===== src/rtl/muldiv_sequencer_pkg.sv =====
// -----------------------------------------------------------------------------
// muldiv_sequencer_pkg
// Shared decode constants, FSM state type and operand-signedness helpers for
// the RV32M multiply/divide sequencer.
// -----------------------------------------------------------------------------
package muldiv_sequencer_pkg;

    localparam int XLEN = 32;

    localparam logic [6:0] OPC_ARI_RTYPE = 7'b0110011;
    localparam logic [6:0] FNC7_MULDIV   = 7'b0000001;

    localparam logic [2:0] FNC3_MUL    = 3'b000;
    localparam logic [2:0] FNC3_MULH   = 3'b001;
    localparam logic [2:0] FNC3_MULHSU = 3'b010;
    localparam logic [2:0] FNC3_MULHU  = 3'b011;
    localparam logic [2:0] FNC3_DIV    = 3'b100;
    localparam logic [2:0] FNC3_DIVU   = 3'b101;
    localparam logic [2:0] FNC3_REM    = 3'b110;
    localparam logic [2:0] FNC3_REMU   = 3'b111;

    typedef enum logic [1:0] {
        ST_IDLE = 2'd0,
        ST_MUL  = 2'd1,
        ST_DIV  = 2'd2,
        ST_DONE = 2'd3
    } state_t;

    // MUL (low half) is sign-agnostic, so it is run unsigned.
    function automatic logic rs1_is_signed(input logic [2:0] f3);
        return f3 inside {FNC3_MULH, FNC3_MULHSU, FNC3_DIV, FNC3_REM};
    endfunction

    function automatic logic rs2_is_signed(input logic [2:0] f3);
        return f3 inside {FNC3_MULH, FNC3_DIV, FNC3_REM};
    endfunction

endpackage


===== src/rtl/muldiv_datapath.sv =====
// -----------------------------------------------------------------------------
// muldiv_datapath
// Operand magnitude/sign capture, 64-bit accumulator shared by shift-add
// multiply and restoring divide, special divide results and final sign fix.
//   i_clk, i_rst        clock, synchronous active-high reset (clears result)
//   i_load              latch operands / special result (start accepted)
//   i_funct3            operation select at load time
//   i_rs1, i_rs2        operand values
//   i_mul_step          perform one multiply step
//   i_div_step          perform one divide step
//   i_finish            last step: sign-fix and register the result
//   o_special           combinational: divide-by-zero or signed overflow
//   o_result            registered result
// -----------------------------------------------------------------------------
module muldiv_datapath
    import muldiv_sequencer_pkg::*;
(
    input  logic            i_clk,
    input  logic            i_rst,
    input  logic            i_load,
    input  logic [2:0]      i_funct3,
    input  logic [XLEN-1:0] i_rs1,
    input  logic [XLEN-1:0] i_rs2,
    input  logic            i_mul_step,
    input  logic            i_div_step,
    input  logic            i_finish,
    output logic            o_special,
    output logic [XLEN-1:0] o_result
);

    logic [63:0]     r_acc;     // mul: {partial hi, multiplier}; div: {rem, quo}
    logic [XLEN-1:0] r_opb;     // multiplicand or divisor magnitude
    logic [2:0]      r_op;
    logic            r_neg;

    logic            w_neg1, w_neg2, w_is_rem, w_div_zero, w_ovf;
    logic [XLEN-1:0] w_mag1, w_mag2, w_special_res, w_val, w_fixed;
    logic [32:0]     w_mul_sum, w_div_diff;
    logic            w_div_ok;
    logic [63:0]     w_acc_next, w_prod;

    assign w_neg1   = rs1_is_signed(i_funct3) & i_rs1[XLEN-1];
    assign w_neg2   = rs2_is_signed(i_funct3) & i_rs2[XLEN-1];
    assign w_mag1   = w_neg1 ? -i_rs1 : i_rs1;
    assign w_mag2   = w_neg2 ? -i_rs2 : i_rs2;
    assign w_is_rem = i_funct3[2] & i_funct3[1];

    assign w_div_zero = (i_rs2 == '0);
    assign w_ovf      = !i_funct3[0] && (i_rs1 == 32'h8000_0000) && (i_rs2 == 32'hFFFF_FFFF);
    assign o_special  = i_funct3[2] && (w_div_zero || w_ovf);

    always_comb begin
        if (w_div_zero) w_special_res = w_is_rem ? i_rs1 : 32'hFFFF_FFFF;
        else            w_special_res = w_is_rem ? 32'h0 : 32'h8000_0000;
    end

    // Multiply step: conditional add into the upper half, then shift right
    // with the carry entering at bit 63.
    assign w_mul_sum = {1'b0, r_acc[63:32]} + (r_acc[0] ? {1'b0, r_opb} : 33'd0);

    // Divide step on the shifted remainder r_acc[63:31]. When r_acc[63] is
    // set the 33-bit value already exceeds any divisor, so the borrow bit
    // alone cannot be trusted there.
    assign w_div_diff = r_acc[63:31] - {1'b0, r_opb};
    assign w_div_ok   = r_acc[63] | ~w_div_diff[32];

    always_comb begin
        if (i_div_step)
            w_acc_next = w_div_ok ? {w_div_diff[31:0], r_acc[30:0], 1'b1}
                                  : {r_acc[62:0], 1'b0};
        else
            w_acc_next = {w_mul_sum, r_acc[31:1]};
    end

    // Sign fix works on the post-step accumulator so the result can be
    // registered on the same edge that enters DONE.
    assign w_prod = r_neg ? -w_acc_next : w_acc_next;
    assign w_val  = r_op[1] ? w_acc_next[63:32] : w_acc_next[31:0];

    always_comb begin
        if (!r_op[2]) w_fixed = (r_op == FNC3_MUL) ? w_prod[31:0] : w_prod[63:32];
        else          w_fixed = r_neg ? -w_val : w_val;
    end

    // NOTE: working registers are always overwritten by i_load before use,
    // so only the architecturally visible result carries a reset.
    always_ff @(posedge i_clk) begin
        if (i_load) begin
            r_op  <= i_funct3;
            r_neg <= w_is_rem ? w_neg1 : (w_neg1 ^ w_neg2);
            r_acc <= {32'h0, i_funct3[2] ? w_mag1 : w_mag2};
            r_opb <= i_funct3[2] ? w_mag2 : w_mag1;
        end else if (i_mul_step || i_div_step) begin
            r_acc <= w_acc_next;
        end
    end

    always_ff @(posedge i_clk) begin
        if (i_rst)
            o_result <= '0;
        else if (i_load && o_special)
            o_result <= w_special_res;
        else if (i_finish)
            o_result <= w_fixed;
    end

endmodule


===== src/rtl/muldiv_sequencer.sv =====
// -----------------------------------------------------------------------------
// muldiv_sequencer
// Execute-stage RV32M sequencer: decodes muldiv instructions, stalls the
// pipeline during the 32-step iteration and pulses result_valid for a cycle.
//   i_clk, i_rst        clock, synchronous active-high reset
//   i_valid_in          execute-stage instruction valid
//   i_instruction       execute-stage instruction (held while o_stall)
//   i_rs1_data/rs2_data forwarded operands
//   i_kill              flush; aborts any operation
//   o_is_muldiv         combinational decode
//   o_stall             hold IF/ID/EX
//   o_result_valid      o_result valid this cycle
//   o_result            registered result
// -----------------------------------------------------------------------------
module muldiv_sequencer
    import muldiv_sequencer_pkg::*;
(
    input  logic            i_clk,
    input  logic            i_rst,
    input  logic            i_valid_in,
    input  logic [31:0]     i_instruction,
    input  logic [XLEN-1:0] i_rs1_data,
    input  logic [XLEN-1:0] i_rs2_data,
    input  logic            i_kill,
    output logic            o_is_muldiv,
    output logic            o_stall,
    output logic            o_result_valid,
    output logic [XLEN-1:0] o_result
);

    state_t     r_state, w_state_next;
    logic [5:0] r_cnt;
    logic       w_abort, w_start, w_special, w_last;
    logic       w_mul_step, w_div_step, w_finish;
    logic [2:0] w_funct3;
    logic       w_unused_fields;

    assign w_funct3        = i_instruction[14:12];
    assign w_unused_fields = ^{i_instruction[24:15], i_instruction[11:7]};

    assign o_is_muldiv = (i_instruction[6:0] == OPC_ARI_RTYPE) &&
                         (i_instruction[31:25] == FNC7_MULDIV);

    assign w_abort = i_kill | i_rst;
    assign w_start = (r_state == ST_IDLE) && i_valid_in && o_is_muldiv && !w_abort;
    assign w_last  = (r_cnt == 6'd31);

    // NOTE: every output of this block gets a default first, so no path
    // through the case leaves a signal unassigned and no latch is inferred.
    always_comb begin
        w_state_next   = r_state;
        o_stall        = 1'b0;
        o_result_valid = 1'b0;
        w_mul_step     = 1'b0;
        w_div_step     = 1'b0;
        w_finish       = 1'b0;
        case (r_state)
            ST_IDLE: begin
                if (w_start) begin
                    o_stall      = 1'b1;
                    w_state_next = w_special   ? ST_DONE :
                                   w_funct3[2] ? ST_DIV  : ST_MUL;
                end
            end
            ST_MUL: begin
                o_stall    = 1'b1;
                w_mul_step = 1'b1;
                if (w_last) begin
                    w_finish     = 1'b1;
                    w_state_next = ST_DONE;
                end
            end
            ST_DIV: begin
                o_stall    = 1'b1;
                w_div_step = 1'b1;
                if (w_last) begin
                    w_finish     = 1'b1;
                    w_state_next = ST_DONE;
                end
            end
            ST_DONE: begin
                // valid_in is ignored here: the held instruction must not restart.
                o_result_valid = 1'b1;
                w_state_next   = ST_IDLE;
            end
            default: w_state_next = ST_IDLE;
        endcase
        if (w_abort) begin
            w_state_next   = ST_IDLE;
            o_stall        = 1'b0;
            o_result_valid = 1'b0;
            w_mul_step     = 1'b0;
            w_div_step     = 1'b0;
            w_finish       = 1'b0;
        end
    end

    // NOTE: state is updated with non-blocking assignments so every register
    // in the design samples the values from before this edge.
    always_ff @(posedge i_clk) begin
        if (i_rst) begin
            r_state <= ST_IDLE;
            r_cnt   <= '0;
        end else begin
            r_state <= w_state_next;
            if (w_start)
                r_cnt <= '0;
            else if (w_mul_step || w_div_step)
                r_cnt <= r_cnt + 6'd1;
        end
    end

    muldiv_datapath u_datapath (
        .i_clk      (i_clk),
        .i_rst      (i_rst),
        .i_load     (w_start),
        .i_funct3   (w_funct3),
        .i_rs1      (i_rs1_data),
        .i_rs2      (i_rs2_data),
        .i_mul_step (w_mul_step),
        .i_div_step (w_div_step),
        .i_finish   (w_finish),
        .o_special  (w_special),
        .o_result   (o_result)
    );

endmodule


===== config.mk =====
export PLATFORM = asap7
export DESIGN_NAME = muldiv_sequencer
export DESIGN_NICKNAME = d
export VERILOG_FILES = /design/src/rtl/muldiv_sequencer_pkg.sv /design/src/rtl/muldiv_datapath.sv /design/src/rtl/muldiv_sequencer.sv
export SDC_FILE = /design/constraint.sdc
export NUM_CORES = 1
export LEC_CHECK = 0
export BUFFER_PORTS_ARGS = -buffer_cell BUFx4_ASAP7_75t_R
export CORE_ASPECT_RATIO = 1.75
export CORE_MARGIN = 1.2
export CORE_UTILIZATION = 42
export CORNER = BC
export DETAILED_ROUTE_END_ITERATION = 10
export PLACE_DENSITY = 0.6
export SYNTH_ARGS = -nofsm -noshare
export SYNTH_HDL_FRONTEND = slang
export SYNTH_HIERARCHICAL = 1
export SYNTH_MINIMUM_KEEP_SIZE = 0
export SYNTH_SLANG_ARGS = --single-unit

===== constraint.sdc =====
# times in ps, capacitances in fF
create_clock -name i_clk -period 517 [get_ports i_clk]
set_input_delay 103.4 -clock i_clk [delete_from_list [all_inputs] [get_ports i_clk]]
set_output_delay 103.4 -clock i_clk [all_outputs]
set_load 1 [all_outputs]

==> impl_metrics.toml <==
[floorplanning]
coreArea_sq_um = 731
die_area_sq_um = 883
die_h_um = 38.4
rows = 132
dieWidth_um = 23.0
boundaryPins = 135
initial_core_util_pct = 42.6

[sta]
fin_crit_ps = 502
relSlewSlack_pct = 52.5
finalMaxSlewViolations = 0
period_share_pct = 97.1
fmax_mhz = 1990
rsz0062_at_grt = "false"
finalHoldViolCount = 0
tightest_slew_ps = 152
finalClockSkew_ps = 9.35
setup_violations = 0

[clocking]
cts_made_buffers = 17
post_cts_resized = 0
cts_tree = "built"
ctsRootBufferMaster = "BUFx8"
htree_levels = 4
insertion_delay_ps = 66
hold_buffers = 0
cts_setup_buffers = 0
path_clk_slew_ps = 11
clk_path_buf_depth = 2
cts.sinks = 140

[route]
routed-wl-m4_um = 650
vias = 27400
detail_route.wl_per_cell_um = 3.38
final_antenna_net_count = 0
drt_iter0_drc = 585
wl_um = 10600
route.detailed.drc = 0
firstDrtPassIters = 4
m3WireLength_um = 6030
avgViaCountPerCell = 8.76
wl_m2_um = 3040

[job]
cap_violations = 0

[yosys]
synth_top_area_cell = "DFFHQNx1"
synth_area_sq_um = 312
ys_seq_area_share_pct = 13.1
synth.avg_cell_area_sq_um = 0.116
syn_nets = 2790
yosys_register_bits = 140
ys_types = 48
ys.warnings.count = 33
synthArstFlopShare_pct = 0
netlist_instances = 2689
synth.area.top_cells = "DFFHQNx1, XNOR2x2, AO21x1"
ys.flop_type = "DFFHQNx1"
synth.top_cell.area_share_pct = 13.1

[finish]
drive_above_1_share_pct = 48.3
fin_nets = 2956
syn2layout_area_growth_pct = 11.4
final_common_cell = "AO21x1"
final_cell_mix = "AO21x1, AND2x2, BUFx3"
n_antenna_cell = 0
final_cell_area_sq_um = 347
fill_cells = 3900

[status]
status = "finished clean"

[hold_path]
whs_endpoint = "u_datapath/r_acc[9]$_DFFE_PP_"
holdPathStages = 1
hold_path_class = "flop to flop"
min-delay-start = "u_datapath/r_acc[9]$_DFFE_PP_"

[worst_setup_path]
r2r_start = "u_datapath/r_acc[59]$_SDFFE_PP0P_"
arrival_ps = 551
path_class = "flop to flop"
reg2reg_setup_slack_ps = 15
cp-start-kind = "flop"
cp-end-kind = "flop"
crit_required_ps = 566
path_max_fanout = 13
worstRegToRegCells = 16
timing.rr.end = "u_datapath/o_result[30]$_SDFFE_PP0P_"

[power_and_ir_drop]
peakVddDrop_v = 0.00284
switching_share_pct = 25.9
p_seq_share_pct = 34.3
clkPwrFrac_pct = 52.9
p_comb_share_pct = 12.8
p_switching_uw = 309
power_mw = 1.19
p_leak_nw = 282
p_per_area_nw_per_um2 = 3440
internal_power_uw = 883

[grt]
grt_pass1_wl_um = 15000
gr-total-overflow = 0
track_usage_pct = 14.0
grt_pass1_vias = 24800
grt_max_degree = 84

[placed_design]
place_congestion = 0.664
place_hpwl_um = 8970
placed_area_sq_um = 337
portBuffers = 119
flip-flops by register name, summed over array words and instances (netlist names):
name / count
u_datapath/o_result: 32
u_datapath/r_op: 3
r_state: 2
u_datapath/r_acc: 64
u_datapath/r_opb: 32
r_cnt: 6
u_datapath/r_neg: 1
metrics by stage:
stage | setup WS, ps | setup TNS [ps] | hold WS, ps | utilization (%) | instances
finish | 15.2 | 0 | 39.0 | 47.5 | 3132
detailed placement | -18.1 | -235 | 39.2 | 46.1 | 3100
global placement | -16.3 | -218 | 38.1 | 46.1 | 3100
CTS | 25.7 | 0 | 39.4 | 47.5 | 3132
floorplan | 2.48 | 0 | 36.1 | - | 2689
global route | 12.7 | 0 | 40.0 | 47.5 | 3132
power groups by stage:
stage / clock network (mW) / logic (mW) / registers, mW
after floorplan: 0 / 0.0995 / 0.422
after global placement: 0 / 0.150 / 0.422
after detailed placement: 0 / 0.151 / 0.422
after CTS: 0.635 / 0.151 / 0.409
after global routing: 0.652 / 0.156 / 0.408
final: 0.631 / 0.153 / 0.409
routing by layer:
| layer | up-vias | GRT usage [%] | part of all wire, % |
|---|---|---|---|
| M7 | - | 0.301 | 0.29 |
| M6 | 9 | 0 | 0.0094 |
| M5 | 7 | 7.43 | 7.9 |
| M4 | 287 | 2.09 | 6.1 |
| M3 | 1572 | 34.0 | 57 |
| M2 | 15500 | 23.2 | 29 |
| M1 | 10000 | - | - |
critical path: stages, from the launching register on:
cell	delay (ps)
DFFHQNx1	50
XNOR2x2	33
AND2x2	19
AND4x1	32
AND2x2	22
AOI211x1	27
BUFx3	29
OA211x2	33
AO211x2	20
OA211x2	34
AND5x2	33
AND3x1	27
NAND3x1	32
OA31x2	27
XNOR2x2	25
AO21x1	15
AOI221x1	12
how the worst max path moves through the flow:
stage,startpoint,to,slack [ps],cells past startpoint
floorplan,i_rs1_data[4],u_datapath/o_result[8]$_SDFFE_PP0P_,2,15
finish,u_datapath/r_acc[59]$_SDFFE_PP0P_,u_datapath/o_result[30]$_SDFFE_PP0P_,15,16
global placement,i_rs1_data[4],u_datapath/o_result[26]$_SDFFE_PP0P_,-16,16
detailed placement,i_rs1_data[4],u_datapath/o_result[26]$_SDFFE_PP0P_,-18,16
global route,u_datapath/r_acc[59]$_SDFFE_PP0P_,u_datapath/o_result[30]$_SDFFE_PP0P_,13,16
CTS,u_datapath/r_acc[59]$_SDFFE_PP0P_,u_datapath/o_result[30]$_SDFFE_PP0P_,26,16
cells in the mapped netlist (58+ instances only):
cell	count
AND2x2	220
AND3x1	119
AO21x1	262
AOI21x1	75
BUFx2	192
DFFHQNx1	140
INVx1	167
NAND2x1	157
NOR2x1	101
OA211x2	139
OA21x2	159
OAI21x1	58
OR2x2	89
OR3x1	66
XNOR2x2	180
XOR2x2	91
layout make-up:
type	count	area [sq um]	share of cell area, %
Timing Repair Buffer	354	33.6	9.67
Sequential cell	140	40.9	11.8
Tap cell	264	7.70	2.22
Multi-Input combinational cell	2173	248	71.4
Clock buffer	21	6.69	1.93
Inverter	169	7.44	2.14
Clock inverter	11	2.95	0.849
kinds of logic (layout without fill, tap and decap cells):
group                      Yosys count  after routing  share of synthesized area, %
DFF                                140            140                          13.1
buffers and inverters              376            555                          7.35
xor gates and xnor gates           272            272                          14.0
and+or+nand+nor                    905            905                          26.9
adders and majority gates           24             24                          1.03
AOI/OAI and AO/OA                  972            972                          37.6
No activity file was read; power rests on OpenSTA's default activity.
